==> src/rtl/iter_div_pkg.sv <==
// rtl/iter_div_pkg.sv - shared state encoding and special-result constants for the iterative divider
package iter_div_pkg;

  typedef enum logic [2:0] {
    IDLE = 3'd0,
    PREP = 3'd1,
    RUN  = 3'd2,
    FIX  = 3'd3,
    DONE = 3'd4
  } state_t;

  // Widest operand supported; modules slice these down to their own width.
  localparam int MAX_W = 64;
  localparam logic [MAX_W-1:0] ALL_ONES = '1;

  function automatic logic [MAX_W-1:0] most_neg(input int w);
    logic [MAX_W-1:0] v;
    v = '0;
    v[w-1] = 1'b1;
    return v;
  endfunction

endpackage

==> src/rtl/iter_div_lca.sv <==
// rtl/iter_div_lca.sv - N-bit lookahead adder built from 4-bit carry-lookahead groups
module iter_div_lca #(
  parameter int N = 32
) (
  input  logic [N-1:0] a,
  input  logic [N-1:0] b,
  input  logic         cin,
  output logic [N-1:0] sum,
  output logic         cout
);

  localparam int NG = N / 4;

  logic [NG:0] c;

  assign c[0] = cin;
  assign cout = c[NG];

  for (genvar gi = 0; gi < NG; gi++) begin : g_grp
    logic [3:0] p;
    logic [3:0] g;
    logic [4:1] cc;
    logic       c0;

    assign p  = a[4*gi +: 4] ^ b[4*gi +: 4];
    assign g  = a[4*gi +: 4] & b[4*gi +: 4];
    assign c0 = c[gi];

    // All group carries come straight from the group inputs, not from each other.
    assign cc[1] = g[0] | (p[0] & c0);
    assign cc[2] = g[1] | (p[1] & g[0]) | (p[1] & p[0] & c0);
    assign cc[3] = g[2] | (p[2] & g[1]) | (p[2] & p[1] & g[0])
                 | (p[2] & p[1] & p[0] & c0);
    assign cc[4] = g[3] | (p[3] & g[2]) | (p[3] & p[2] & g[1])
                 | (p[3] & p[2] & p[1] & g[0]) | ((&p) & c0);

    assign sum[4*gi +: 4] = p ^ {cc[3:1], c0};
    assign c[gi+1]        = cc[4];
  end

endmodule

==> src/rtl/iter_div.sv <==
// rtl/iter_div.sv - iterative restoring divider, signed/unsigned, one quotient bit per cycle
module iter_div
  import iter_div_pkg::*;
#(
  parameter int N = 32
) (
  input  logic         clk,
  input  logic         rst,
  input  logic         start,
  input  logic         cancel,
  input  logic         signed_op,
  input  logic [N-1:0] dividend,
  input  logic [N-1:0] divisor,
  output logic         busy,
  output logic         done,
  output logic [N-1:0] quotient,
  output logic [N-1:0] remainder,
  output logic         div_by_zero
);

  localparam int CW = $clog2(N) + 1;
  localparam logic [N-1:0] Q_ONES   = ALL_ONES[N-1:0];
  localparam logic [N-1:0] MOST_NEG = N'(most_neg(N));

  state_t         state;
  logic [CW-1:0]  cnt;
  logic           sop;
  logic [N-1:0]   dvd;
  logic [N-1:0]   dvs;
  logic [N-1:0]   acc;
  logic [N-1:0]   rem_q;
  logic [N-1:0]   dneg;
  logic           q_neg;
  logic           r_neg;

  logic [N-1:0]   abs_dvd;
  logic [N-1:0]   abs_dvs;
  logic [N:0]     prem;
  logic [N-1:0]   trial;
  logic           trial_c;
  logic           no_borrow;

  assign abs_dvd = (sop && dvd[N-1]) ? -dvd : dvd;
  assign abs_dvs = (sop && dvs[N-1]) ? -dvs : dvs;

  // Shifted partial remainder: the extra top bit stands in for the borrow.
  assign prem = {rem_q, acc[N-1]};

  iter_div_lca #(.N(N)) u_lca (
    .a    (prem[N-1:0]),
    .b    (dneg),
    .cin  (1'b0),
    .sum  (trial),
    .cout (trial_c)
  );

  assign no_borrow = prem[N] | trial_c;

  always_ff @(posedge clk) begin
    if (rst) begin
      state       <= IDLE;
      busy        <= 1'b0;
      done        <= 1'b0;
      quotient    <= '0;
      remainder   <= '0;
      div_by_zero <= 1'b0;
      cnt         <= '0;
      sop         <= 1'b0;
      dvd         <= '0;
      dvs         <= '0;
      acc         <= '0;
      rem_q       <= '0;
      dneg        <= '0;
      q_neg       <= 1'b0;
      r_neg       <= 1'b0;
    end else if (cancel) begin
      state <= IDLE;
      busy  <= 1'b0;
      done  <= 1'b0;
      cnt   <= '0;
    end else begin
      case (state)
        IDLE, DONE: begin
          state <= IDLE;
          busy  <= 1'b0;
          done  <= 1'b0;
          if (start) begin
            sop   <= signed_op;
            dvd   <= dividend;
            dvs   <= divisor;
            state <= PREP;
            busy  <= 1'b1;
          end
        end

        PREP: begin
          if (dvs == '0) begin
            quotient    <= Q_ONES;
            remainder   <= dvd;
            div_by_zero <= 1'b1;
            state       <= DONE;
            busy        <= 1'b0;
            done        <= 1'b1;
          end else if (sop && dvd == MOST_NEG && dvs == Q_ONES) begin
            quotient    <= dvd;
            remainder   <= '0;
            div_by_zero <= 1'b0;
            state       <= DONE;
            busy        <= 1'b0;
            done        <= 1'b1;
          end else begin
            acc   <= abs_dvd;
            rem_q <= '0;
            dneg  <= -abs_dvs;
            q_neg <= sop & (dvd[N-1] ^ dvs[N-1]);
            r_neg <= sop & dvd[N-1];
            cnt   <= '0;
            state <= RUN;
          end
        end

        RUN: begin
          // acc shifts dividend bits out the top and quotient bits in the bottom.
          acc   <= {acc[N-2:0], no_borrow};
          rem_q <= no_borrow ? trial : prem[N-1:0];
          cnt   <= cnt + CW'(1);
          if (cnt == CW'(N - 1)) state <= FIX;
        end

        FIX: begin
          quotient    <= q_neg ? -acc : acc;
          remainder   <= r_neg ? -rem_q : rem_q;
          div_by_zero <= 1'b0;
          state       <= DONE;
          busy        <= 1'b0;
          done        <= 1'b1;
        end

        default: begin
          state <= IDLE;
          busy  <= 1'b0;
          done  <= 1'b0;
        end
      endcase
    end
  end

endmodule

==> config.mk <==
export PLATFORM = asap7
export DESIGN_NAME = iter_div
export DESIGN_NICKNAME = d
export VERILOG_FILES = /design/src/rtl/iter_div_pkg.sv /design/src/rtl/iter_div_lca.sv /design/src/rtl/iter_div.sv
export SDC_FILE = /design/constraint.sdc
export NUM_CORES = 1
export LEC_CHECK = 0
export BUFFER_PORTS_ARGS = -buffer_cell BUFx4_ASAP7_75t_R
export CAP_MARGIN = 10
export CORE_MARGIN = 3
export CORE_UTILIZATION = 35
export CORNER = TC
export CTS_BUF_LIST = BUFx8_ASAP7_75t_R
export CTS_CLUSTER_DIAMETER = 8
export CTS_CLUSTER_SIZE = 28
export DETAILED_ROUTE_END_ITERATION = 8
export GPL_TIMING_DRIVEN = 0
export SYNTH_ARGS = -nofsm -noshare
export SYNTH_HDL_FRONTEND = slang
export SYNTH_SLANG_ARGS = --single-unit
==> constraint.sdc <==
# times in ps, capacitances in fF
create_clock -name clk -period 620 [get_ports clk]
set_input_delay 124 -clock clk [delete_from_list [all_inputs] [get_ports clk]]
set_output_delay 124 -clock clk [all_outputs]
set_load 2 [all_outputs]
== After elaboration in Yosys (flattened, before gate mapping) ==
Cells that the tools add are included.
Word-level totals
  register bits: 239
  input port bits: 69
  output and inout bits: 67
  word-level logic and storage cells: 311
Cells by class
  add/sub/neg operators: 6
  equal/unequal tests: 11
  multiplexer cells: 34
  bitwise operators: 222
  reduce and logical (&&, ||, !) cells: 23
Operators by type and width (number)
  32-bit two-way mux: 13
  32-bit case mux with 2 select lines: 4
  32-bit negation: 5
  1-bit AND: 116
  1-bit OR: 77
  32-bit equality test, second input constant: 2
  4-bit XOR: 16
  4-bit AND reduction: 9
  4-bit AND: 8
  32-bit zero test: 1
  6-bit two-way mux: 2
  3-bit case mux with 4 select lines: 1
  6-bit case mux with 2 select lines: 1
  3-bit two-way mux: 3
  3-bit AND reduction: 3
  1-bit two-way mux: 7
  6-bit by 1-bit adder with 6-bit output, second input constant: 1
  3-bit by 2-bit equality test with 1-bit output, second input constant: 2
  6-bit by 5-bit equality test with 1-bit output, second input constant: 1
  2-bit inequality test, second input constant: 3
  1-bit case mux with 3 select lines: 2
  1-bit logical AND: 4
  1-bit inverter: 4
  2-bit nonzero test: 2
  8 further kinds: 9

== Logic depth before layout (Yosys ltp) ==
Gate-level depths: netlist (run 1).
  word-level depth: 22
  depth in mapped cells: 15
  depth with buffers taken out: 12

== Modules after synthesis ==
A second synthesis (run 1) with hierarchy kept.
Second synthesis, totals
  cell total of the unflattened synthesis: 1932
  area, all modules: 248.254 µm²
By module, submodules not included
  iter_div: times used 1, cells each 1751, area an instance 226.763 µm², seq. area each 69.692 µm²
  iter_div_lca: times used 1, cells each 181, area an instance 21.491 µm², seq. area each 0.000 µm²

== Worst setup path after synthesis (run 1) ==
Ideal clock, no wire load.
  kind: register -> register
  start point: register acc[1]
  end point: register quotient[31]
  data arrival time: 474.7 ps
  setup slack: 125.2 ps
  cell stages (with the launch flop): 12
  buffers on the path: 0
  path through: DFFHQNx1 AND5x2 AND5x1 AND5x1 AND3x1 AND3x1 AND3x1 AND5x1 AO21x1 XNOR2x2 OAI21x1 OA211x2
On the way
  cells in the longest elaborated chain, start to end: 3
RTL lines
  from (decl): line iter_div.sv:30  | logic [N-1:0] acc;
  from (signal assigned): line iter_div.sv:112  | acc <= abs_dvd;
  from (signal assigned): line iter_div.sv:124  | acc <= {acc[N-2:0], no_borrow};
  32-bit negation: line iter_div.sv:131  | quotient <= q_neg ? -acc : acc;
  32-bit two-way mux: line iter_div.sv:131
  32-bit case mux with 2 select lines: line iter_div.sv:82  | case (state)
  to (signal assigned): line iter_div.sv:105  | quotient <= dvd;
  to (signal assigned): line iter_div.sv:131
  to (decl): line iter_div.sv:16  | output logic [N-1:0] quotient,
Every way passes these cells.
A chain may end at the register's enable or synchronous reset.

== Final worst setup path (run 1) ==
  start point: register dvd[1]
  end point: register quotient[1]
On the way
  cells in the longest elaborated chain, start to end: 5
  elaborated cells between the ends (all ways): 8
RTL lines
  from (decl): line iter_div.sv:28  | logic [N-1:0] dvd;
  from (signal assigned): line iter_div.sv:89  | dvd <= dividend;
  32-bit equality test: line iter_div.sv:104  | end else if (sop && dvd == MOST_NEG && dvs == Q_ONES) begin
  1-bit logical AND (2 in a row): line iter_div.sv:104
  3-bit inequality test (no source line)
  3-bit AND reduction (no source line)
Parallel ways exist; a longest one is shown, timed or not. The select of a mux whose other input is x is not followed.

==> run summary, run 1 <==
The area added between synthesis and finish is 12.97%. For this run, the total global-route usage over all layers was measured as 7.322%. The timing-limited maximum frequency came out at 1765 MHz. The unique cell type count in the Yosys netlist came out at 44.

The number of global-route vias before repair is 14530. Setup repair after global routing left no endpoint under its margin. The later pin in the worst-skew pair is clocked with a latency of 89 ps. The part of the cycle the worst path needs came out at 91.40%. The number of synthesis warnings came out at 1. The count of nets left with antenna violations after detail routing is 0. The area of the mapped netlist came out at 222.3 µm². The clock tree from TritonCTS is done. The number of inserted diodes came out at 0. The initial standard-cell utilization of the core came out at 35.56%. The overall via count from detail_route is 16830. The pre-antenna-repair detailed-routing pass consisted of 4 iterations. The area of the core region came out at 625.1 µm². The share of cells above drive strength 1 came out at 46.24%. The die covers 973.6 µm². The final-report hold violation count came out at 0. The number of storage elements in the synthesis netlist is 239.

The instance count after placement with tap cells included came out at 2056. The global-route congestion overflow total came out at 0. After synthesis, flip-flops and latches occupy 31.35% of the total area. The critical path launch point type is a register.

The clock-pin slew on the worst setup and hold paths is 21 ps. The number of sinks on the clock net came out at 239. For this design the ratio of total power to cell area is 4347 nW/µm². In this run the vertical extent of the chip is 31.20 µm. The wire length per cell came out at 2.952 µm. The share of Yosys cell area claimed by the top area cell type came out at 31.35%. After synthesis, the most frequently instantiated cells are 239 x DFFHQNx1_ASAP7_75t_R, 198 x NAND2x1_ASAP7_75t_R, 194 x OA211x2_ASAP7_75t_R. The leakage power is 250.5 nW. The minimum period implied by the final worst setup slack is 566.7 ps.

For the worst setup path, the data required time is 703 ps. The quantity of gates resized following cts is 0. The tree is rooted in a BUFx8_ASAP7_75t_R. 136 I/O pins were placed.

The layout filler cell count came out at 3007. The commonest register cell after synthesis is DFFHQNx1_ASAP7_75t_R. The number of max-slew violations in the final report is 0.

The horizontal extent of the die is 31.20 µm. The first global-routing pass estimated 8.930 mm of wire. For the final routed database, the setup TNS stands at 0 ps. The total number of H-tree levels is 1.

The net count of the finished layout is 1931. The most frequently used cell type in the post-synthesis netlist is DFFHQNx1_ASAP7_75t_R. Dividing the synthesized area by the synthesized cell count gives 0.1315 µm².

The flow ran to the end, and the final reports show no timing, DRC or antenna violations. The floorplan has 92 rows. The proportion of synthesized flip-flops having asynchronous set or reset is 0%. The synthesized netlist cell count came out at 1691. The count of input and output buffers came out at 134. By area the synthesized netlist is led by DFFHQNx1_ASAP7_75t_R 31%, OA211x2_ASAP7_75t_R 10%, NAND2x1_ASAP7_75t_R 7.8%. The placer's final routability congestion estimate came out at 0.5955. The path class of the tightest hold or removal check is register to register.

Entering global routing, the biggest net connects 19 pins. The reported max-cap violation count came out at 0. Of all cell types, the one taking the most synthesized area is DFFHQNx1_ASAP7_75t_R. The worst path arrival time came out at 649 ps. The total of hold buffers inserted after clock tree synthesis is 0. The final setup violation count came out at 0.

The via density per instance came out at 7.999. The final cell count without fillers came out at 2104. The residual DRC count came out at 0.

The deepest clock path buffer count is 3. The headroom to the max-slew limit is 72.18%. The highest net fanout along the worst path came out at 10.

The wire-length estimate of the detail-placed layout is 4.915 mm. By startpoint and endpoint, the worst setup path is classified as register to register. The post-CTS setup buffer count came out at 0. The routed wire length is 6.212 mm. STA classifies the critical path endpoint as a register. IR analysis of the VDD net gives a maximum drop of 1794 µV.

The total nets after synthesis is 1769. The clock skew after layout is 7.722 ps. The worst hold slack after final layout is 58.07 ps. The total clock buffers created by CTS came out at 26. After the first detailed-routing iteration, the DRC count stood at 359. The transition time of the tightest slew-check pin came out at 89.03 ps.
kinds of logic after synthesis:
family | synth area share (%)
and+or+nand+nor | 21.22
AOI/OAI and AO/OA | 25.62
buffers and inverters | 8.356
DFF | 31.35
xor gates and xnor gates | 11.33
adders and majority gates | 2.125
per-layer routing:
metal,track usage [%],routed length (µm)
M2,17.95,2581
M5,1.308,179
M7,0,0
M3,13.68,2744
M4,2.734,706
M6,0,0
report_power, final:
group          total, W  internal, W  switching [W]
clock          0.000383     0.000172       0.000211
combinational  0.000198     0.000105      0.0000929
sequential     0.000510     0.000483      0.0000269
total           0.00109     0.000760       0.000331
critical path, stage by stage (launching register included):
cell and delay [ps]:
DFFHQNx1_ASAP7_75t_R 83, AND4x1_ASAP7_75t_R 52, AND3x1_ASAP7_75t_R 39, AND3x1_ASAP7_75t_R 45, AND4x1_ASAP7_75t_R 49, AND2x4_ASAP7_75t_R 31, AND4x1_ASAP7_75t_R 33, OR5x1_ASAP7_75t_R 25
BUFx6f_ASAP7_75t_R 23, AND4x1_ASAP7_75t_R 45, BUFx3_ASAP7_75t_R 36, BUFx4f_ASAP7_75t_R 35, NAND2x1_ASAP7_75t_R 16, OA211x2_ASAP7_75t_R 37
stage by stage:
step                instance area [µm²]  utilization (%)  setup WS [ps]  total power, W
floorplan                         222.3                -          125.2       0.0006778
global placement                  242.7            38.83          73.20       0.0007242
detailed placement                242.7            38.83          70.20       0.0007255
CTS                               251.1            40.18          69.94        0.001095
global route                      251.1            40.18          50.57        0.001121
finish                            251.1            40.18          53.31        0.001092
worst paths after layout:
check	start	end	slack (ps)	depth (start not counted)
min	quotient[5]$_SDFFE_PP0P_	quotient[5]$_SDFFE_PP0P_	58	1
max	dvd[1]$_SDFFE_PP0P_	quotient[1]$_SDFFE_PP0P_	53	13
min reg2reg	quotient[5]$_SDFFE_PP0P_	quotient[5]$_SDFFE_PP0P_	58	1
max reg2reg	dvd[1]$_SDFFE_PP0P_	quotient[1]$_SDFFE_PP0P_	53	13
flip-flops by register name, summed over array words and instances (netlist names), 6 cells and up:
| name | flops |
|---|---|
| dvs | 32 |
| acc | 32 |
| quotient | 32 |
| dneg | 32 |
| rem_q | 32 |
| remainder | 32 |
| dvd | 32 |
| cnt | 6 |
cell usage in the layout (no fill, tap or decap), types with 15 or more instances in the layout:
cell type	count
AND2x2_ASAP7_75t_R	39
AND3x1_ASAP7_75t_R	51
AND4x1_ASAP7_75t_R	20
AO21x1_ASAP7_75t_R	101
AO221x1_ASAP7_75t_R	15
AOI211x1_ASAP7_75t_R	38
BUFx2_ASAP7_75t_R	144
BUFx4_ASAP7_75t_R	134
BUFx8_ASAP7_75t_R	27
DFFHQNx1_ASAP7_75t_R	239
INVx1_ASAP7_75t_R	127
MAJx2_ASAP7_75t_R	22
NAND2x1_ASAP7_75t_R	198
NOR2x1_ASAP7_75t_R	40
OA211x2_ASAP7_75t_R	194
OA21x2_ASAP7_75t_R	15
OA22x2_ASAP7_75t_R	31
OA33x2_ASAP7_75t_R	23
OAI21x1_ASAP7_75t_R	24
OR2x2_ASAP7_75t_R	23
OR3x1_ASAP7_75t_R	43
OR4x1_ASAP7_75t_R	45
XNOR2x2_ASAP7_75t_R	87
XOR2x2_ASAP7_75t_R	70
cell type report:
type | instances | area [µm²] | area share [%]
Timing Repair Buffer | 134 | 13.68 | 5.446
Buffer | 163 | 12.95 | 5.156
Clock inverter | 21 | 3.689 | 1.469
Clock buffer | 27 | 4.724 | 1.881
Multi-Input combinational cell | 1161 | 134.0 | 53.37
Tap cell | 231 | 6.736 | 2.682
Sequential cell | 239 | 69.69 | 27.75
Inverter | 128 | 5.628 | 2.241
(Power assumes the default switching activity.)
==> run 2, diff against run 1 <==
- SYNTH_HIERARCHICAL: default -> 1
- SYNTH_MINIMUM_KEEP_SIZE: default -> 0
==> run summary, run 2 <==
The number of synthesis warnings is 33 (+32). The clock-pin slew on the worst setup and hold paths is 23 ps (+2 ps). The placer's final routability congestion estimate came out at 0.6211 (+4.3%). The total nets after synthesis was 2011 (+14%). The layout filler cell count was 3430 (+14%). The wire length per cell came to 3.383 µm (+15%). The number of max-slew violations in the final report is 0 (unchanged). The largest total area in the synthesized netlist belongs to DFFHQNx1_ASAP7_75t_R.

The cell occurring most often along the worst timing path is OA21x2_ASAP7_75t_R. The via density per instance came to 8.437 (+5.5%). The highest net fanout along the worst path came to 10 (unchanged). The quantity of gates resized following cts came out at 1 (+1).

The master cell of the clock root buffer is BUFx8_ASAP7_75t_R. The proportion of synthesized flip-flops having asynchronous set or reset is 0% (unchanged). The worst path arrival time came out at 678 ps (+29 ps). Broken down by cell family, the worst path's largest delay share belongs to compound AO/OA/AOI/OAI gates. The worst setup path is of the register to register kind. The aggregate negative setup slack came out at 0 ps (unchanged). The overall via count from detail_route came out at 19830 (+18%). The global-route congestion overflow total came out at 0 (unchanged). In this run the worst hold path is classified as register to register. The instance count after placement with tap cells included was 2308 (+12%). The slowest stage of the critical path is the DFFHQNx1_ASAP7_75t_R cell. The combined global-route utilization of all metal layers is 8.416% (+1.1 points). The final setup violation count came out at 0 (unchanged). The clock insertion delay at the later pin of the skew report came out at 90 ps (about the same).

The residual DRC count came out at 0 (unchanged). The maximum vdd drop is 2207 µV (+23%). Ranked by total cell area, the synthesized netlist is headed by DFFHQNx1_ASAP7_75t_R 28%, AO21x1_ASAP7_75t_R 6.2%, OA211x2_ASAP7_75t_R 6.2%.

The detailed placer's ending HPWL is 6.341 mm (+29%). The horizontal extent of the die came out at 32.63 µm (+4.6%). The overall power after layout came to 0.001094 W (+0.20%). Leaving out fill and tap cells, the most frequent cell in the layout is DFFHQNx1_ASAP7_75t_R. The commonest register cell after synthesis is DFFHQNx1_ASAP7_75t_R. The portion of the post-synthesis area used by sequential elements came out at 28.07% (-3.3 points).

The area of the mapped netlist came out at 248.3 µm² (+12%). The routed wire length is 7.949 mm (+28%). The largest stage delay on the critical path is 71 ps (-13 ps). The worst setup path is captured at a register. The startpoint of the worst register-to-register path is rem_q[3]$_SDFFE_PP0P_.

The synthesized area per cell came out at 0.1285 µm² (-2.3%). The leakage power came out at 283.6 nW (+13%). Sorting the synthesized cells by how often they occur yields 239 x DFFHQNx1_ASAP7_75t_R, 191 x INVx1_ASAP7_75t_R, 175 x AO21x1_ASAP7_75t_R.

The minimum period implied by the final worst setup slack was 605.9 ps (+39.22 ps). The clock skew after layout came out at 9.435 ps (+1.713 ps). The worst hold path begins at quotient[30]$_SDFFE_PP0P_. The worst setup slack before clock tree synthesis came to 1.077 ps (-69.12 ps). The number of storage elements in the synthesis netlist is 239 (unchanged).

The final cell count without fillers is 2350 (+12%). The critical path launch point type is a register. The total number of H-tree levels was 1 (unchanged). The final critical-path setup slack came out at 14.09 ps (-39.22 ps). The critical path goes through INVx1 -> XOR2x2 -> OA211x2 -> OA21x2 -> OA21x2 -> OA211x2 -> OA21x2 -> OA211x2 -> OA222x2 -> OR2x2 -> INVx1 -> NAND2x1 -> BUFx2 -> OA21x2 -> OR5x1 -> OAI21x1.

The transition time of the tightest slew-check pin is 96.53 ps (+7.506 ps). The data required time of the worst path is 692 ps (-10 ps). Leaving out fill and tap cells, the most frequent cells in the layout are 239 x DFFHQNx1_ASAP7_75t_R, 189 x INVx1_ASAP7_75t_R, 175 x AO21x1_ASAP7_75t_R. The power density over the cells came out at 3948 nW/µm² (-9.2%). The count of nets left with antenna violations after detail routing is 0 (unchanged). The timing-limited maximum frequency is 1650 MHz (-6.5%). The number of sinks on the clock net came out at 239 (unchanged). The reported max-cap violation count came out at 0 (unchanged). The wire length of the first global-routing pass came out at 11.10 mm (+24%). TritonCTS built the clock tree. The most common cell in the synthesized netlist is DFFHQNx1_ASAP7_75t_R. The share of cells above drive strength 1 came out at 42.90% (-3.3 points). The die span in y is 32.63 µm (+4.6%).

The die area is 1065 µm² (+9.4%). The total clock buffers created by CTS was 24 (-7.7%). The total iterations of the first detailed-routing run came to 5 (+1). The run finished with clean final reports.

The part of the cycle the worst path needs is 97.73% (+6.3 points). The share of Yosys cell area claimed by the top area cell type came to 28.07% (-3.3 points). The count of input and output buffers is 133 (-0.75%).

The synthesized netlist cell count is 1932 (+14%). The combined buffer and inverter count along the critical path was 3 (unchanged). The number of global-route vias before repair came out at 17190 (+18%). The final-stage net count is 2170 (+12%). The headroom to the max-slew limit was 69.83% (-2.3 points). The number of rows in the core area is 97 (+5.4%).

The final-report hold violation count came out at 0 (unchanged). The launch point of the worst path is rem_q[3]$_SDFFE_PP0P_. Setup repair after global routing left no endpoint under its margin. The area of the core region is 695.8 µm² (+11%). The number of design-rule violations left by the first detailed-router iteration is 578 (+61%).

The total of hold buffers inserted after clock tree synthesis came out at 0 (unchanged). The unique cell type count in the Yosys netlist is 50 (+14%). The post-CTS setup buffer count is 0 (unchanged). The deepest clock path buffer count is 3 (unchanged). The I/O pin total came out at 136 (unchanged).

The area added between synthesis and finish is 11.62%. The largest net degree at the start of global routing is 20 (+1). The number of inserted diodes is 0 (unchanged). The initial standard-cell utilization of the core came out at 35.68% (+0.11 points).
-- run 2: logic make-up (layout without fill, tap and decap cells) --
| logic type | count (synthesis) | in the layout | share of synthesized area (%) |
|---|---|---|---|
| buffers and inverters | 372 | 547 | 9.338 |
| AOI/OAI and AO/OA | 570 | 570 | 29.04 |
| and+or+nand+nor | 568 | 568 | 21.89 |
| xor gates and xnor gates | 147 | 147 | 9.497 |
| DFF | 239 | 239 | 28.07 |
| other | 1 | 1 | 0.01762 |
| adders and majority gates | 35 | 35 | 2.144 |
-- run 2: layout make-up --
cell class                 count  area [µm²]  share of cell area, %
buffer                       181       14.86                  5.362
clock buffer                  26       4.549                  1.642
clock inverter                16       3.572                  1.289
inverter                     191       8.384                  3.026
multi-input combinational   1320       155.3                  56.06
sequential                   239       69.69                  25.15
tap                          243       7.086                  2.557
tie                            1     0.04374                0.01579
timing repair buffer         133       13.57                  4.899
-- run 2: power breakdown --
part           internal [W]  switching [W]  total, W
Clock              0.000166       0.000206  0.000372
Combinational      0.000110       0.000120  0.000230
Sequential         0.000475      0.0000169  0.000492
-- run 2: layer usage --
| metal | vias to the layer above | GRT usage, % | wire length [µm] |
|---|---|---|---|
| M7 | - | 0 | 0 |
| M6 | 0 | 0 | 3 |
| M5 | 2 | 2.170 | 329 |
| M4 | 182 | 2.681 | 861 |
| M3 | 1379 | 17.10 | 3766 |
| M2 | 11060 | 18.82 | 2988 |
| M1 | 7209 | - | - |
-- run 2: path summary, 6_finish.rpt --
path,endpoint,slack [ps],depth (start not counted)
setup / recovery,rem_q[16]$_SDFFE_PP0P_,14,16
hold / removal,quotient[30]$_SDFFE_PP0P_,59,1
setup reg to reg,rem_q[16]$_SDFFE_PP0P_,14,16
hold reg to reg,quotient[30]$_SDFFE_PP0P_,59,1
-- run 2: stage by stage --
| stage | hold slack (ps) | area (µm²) | util, % |
|---|---|---|---|
| floorplan | 56.38 | 248.3 | - |
| global placement | 58.61 | 268.9 | 38.65 |
| detailed placement | 58.76 | 268.9 | 38.65 |
| CTS | 59.01 | 277.0 | 39.82 |
| global route | 62.17 | 277.1 | 39.82 |
| finish | 58.74 | 277.1 | 39.82 |
==> run 3, diff against run 2 <==
- clock period: 620 -> 775 ps (I/O delays scaled with it)
==> run summary, run 3 (synthesis results as in run 2) <==
The run finished with clean final reports. The reported max-cap violation count came out at 0 (unchanged). The die area is 1065 µm² (unchanged). The number of inserted diodes came out at 0 (unchanged).

The wire length of the first global-routing pass is 11.10 mm (unchanged). The number of design-rule violations left by the first detailed-router iteration came out at 578 (unchanged). The overall via count from detail_route came to 19850 (+0.12%).

Setup repair after global routing left no endpoint under its margin. The most common cell after layout, fill and taps aside is DFFHQNx1_ASAP7_75t_R. The internal power summed over all cells came to 0.0006008 W (-20%).

The final-report hold violation count came out at 0 (unchanged). The clock skew after layout is 9.293 ps (-0.1417 ps). STA classifies the critical path startpoint as a register. The global-route congestion overflow total came out at 0 (unchanged). The cell count of the worst hold path came out at 1 (unchanged). The total iterations of the first detailed-routing run came to 5 (unchanged). The power density over the cells is 3160 nW/µm² (-20%).

The largest net degree at the start of global routing is 20 (unchanged). The horizontal extent of the die came out at 32.63 µm (unchanged). The I/O pin total is 136 (unchanged). The maximum vdd drop came out at 1766 µV (-20%). The timing-limited maximum frequency came out at 1590 MHz (-3.6%). The placer's final routability congestion estimate is 0.6211 (unchanged). The area of the core region is 695.8 µm² (unchanged). The cell area reported after detailed placement is 268.9 µm² (unchanged). The routed wire length was 7.951 mm (about the same).

The worst path arrival time is 710 ps (+32 ps). The aggregate negative setup slack is 0 ps (unchanged). The worst hold slack after final layout is 58.74 ps (unchanged). The highest net fanout along the worst path came out at 10 (unchanged).

The deepest clock path buffer count came out at 3 (unchanged). The fraction of power consumed by combinational cells came to 21.1% (about the same). The post-CTS setup buffer count came to 0 (unchanged).

The quantity of gates resized following cts came out at 0 (-1). The worst hold path belongs to the class register to register. The part of the cycle the worst path needs came out at 81.13% (-17 points). The clock-pin slew on the worst setup and hold paths came out at 23 ps (about the same). The number of sinks on the clock net came out at 239 (unchanged). The final cell count without fillers is 2350 (unchanged). The category of the most critical setup path is register to register. The clock insertion delay at the later pin of the skew report is 90 ps (about the same). The area added between synthesis and finish came out at 11.59% (about the same). In the layout the commonest cells are 239 x DFFHQNx1_ASAP7_75t_R, 191 x INVx1_ASAP7_75t_R, 175 x AO21x1_ASAP7_75t_R. The residual DRC count is 0 (unchanged). The net switching share of the total power came out at 31.34% (about the same). The worst setup slack before clock tree synthesis is 156.1 ps (+155.0 ps). The wire length per cell is 3.383 µm (about the same). The part of the power in registers is 45.0% (about the same). The number of max-slew violations in the final report is 0 (unchanged). The final critical-path setup slack is 146.2 ps (+132.2 ps).

The length in cells of the worst reg-to-reg path is 17 (+1). The final-stage net count is 2170 (unchanged). The instance count after placement with tap cells included is 2308 (unchanged).

The detailed placer's ending HPWL came out at 6.341 mm (unchanged). The number of rows in the core area was 97 (unchanged). The minimum period implied by the final worst setup slack was 628.8 ps (+22.85 ps). The share of cells above drive strength 1 is 42.81% (-0.095 points).

The via density per instance came out at 8.447 (+0.12%). The count of input and output buffers came to 133 (unchanged). The total number of H-tree levels is 1 (unchanged). The count of nets left with antenna violations after detail routing was 0 (unchanged). The kind of end point of the critical path is a register. The data required time of the worst path came out at 857 ps (+164 ps). The die span in y is 32.63 µm (unchanged). The total clock buffers created by CTS came out at 24 (unchanged).

The total of hold buffers inserted after clock tree synthesis came to 0 (unchanged). The headroom to the max-slew limit is 69.83% (unchanged). The switching power summed over all nets came out at 0.0002743 W (-20%). The portion of total power attributed to the clock network was 34.0% (about the same). The transition time of the tightest slew-check pin came out at 96.53 ps (unchanged). The initial standard-cell utilization of the core was 35.68% (unchanged). The final setup violation count came to 0 (unchanged). The combined global-route utilization of all metal layers came out at 8.416% (unchanged). The master cell of the clock root buffer is BUFx8_ASAP7_75t_R. The number of global-route vias before repair came to 17190 (unchanged). TritonCTS built the clock tree. The leakage power is 283.3 nW (about the same).

The post-route cell area is 277.0 µm² (about the same).
[run 3: changes by cell type in the layout (fill, tap and decap cells not counted)]
cell               delta
BUFx2_ASAP7_75t_R     +2
BUFx3_ASAP7_75t_R     -2
INVx1_ASAP7_75t_R     +2
INVx2_ASAP7_75t_R     -2
[run 3: cell type report]
class                   instances  area (µm²)
clock inverters                16       3.572
plain buffers                 181       14.83
clock buffers                  26       4.549
flip-flops and latches        239       69.69
multi-input cells            1320       155.3
well taps                     243       7.086
inverters                     191       8.354
fillers                      3429       418.8
repair buffers                133       13.57
tie cells                       1     0.04374
[run 3: power groups by stage]
stage | Clock [W] | Sequential (W) | Combinational [W]
floorplan | 0 | 0.000405 | 0.000144
global placement | 0 | 0.000408 | 0.000181
detailed placement | 0 | 0.000408 | 0.000182
CTS | 0.000300 | 0.000394 | 0.000183
global route | 0.000312 | 0.000394 | 0.000190
finish | 0.000297 | 0.000394 | 0.000184
[run 3: metal layers]
metal	part of all wire, %	wire length [µm]	vias up	GRT usage (%)
M1	-	-	7208	-
M2	38	2983	11050	18.82
M3	47	3763	1407	17.10
M4	11	868	188	2.681
M5	4.2	332	2	2.170
M6	0.038	3	0	0
M7	0	0	-	0
[run 3: metrics by stage]
| step | util, % | total power (W) |
|---|---|---|
| after floorplan | - | 0.0005493 |
| after global placement | 38.65 | 0.0005894 |
| after detailed placement | 38.65 | 0.0005902 |
| after CTS | 39.81 | 0.0008758 |
| after global routing | 39.81 | 0.0008958 |
| final | 39.81 | 0.0008753 |
[run 3: path summary, 6_finish.rpt]
| path | start | end | slack (ps) |
|---|---|---|---|
| setup reg to reg | acc[31]$_SDFFE_PP0P_ | rem_q[22]$_SDFFE_PP0P_ | 146 |
| hold / removal | quotient[30]$_SDFFE_PP0P_ | quotient[30]$_SDFFE_PP0P_ | 59 |
| hold reg to reg | quotient[30]$_SDFFE_PP0P_ | quotient[30]$_SDFFE_PP0P_ | 59 |
| setup / recovery | acc[31]$_SDFFE_PP0P_ | rem_q[22]$_SDFFE_PP0P_ | 146 |
[run 3: worst max-delay path, stage by stage, from the launching register on]
cell                  delay, ps
DFFHQNx1_ASAP7_75t_R         62
INVx1_ASAP7_75t_R            32
FAx1_ASAP7_75t_R             31
INVx1_ASAP7_75t_R            23
MAJx2_ASAP7_75t_R            34
OA21x2_ASAP7_75t_R           27
OA21x2_ASAP7_75t_R           27
OA211x2_ASAP7_75t_R          37
OA21x2_ASAP7_75t_R           29
OA211x2_ASAP7_75t_R          42
OA222x2_ASAP7_75t_R          36
OR2x2_ASAP7_75t_R            23
INVx1_ASAP7_75t_R            30
NAND2x1_ASAP7_75t_R          26
BUFx2_ASAP7_75t_R            44
BUFx2_ASAP7_75t_R            46
AO21x1_ASAP7_75t_R           28
AO33x2_ASAP7_75t_R           38
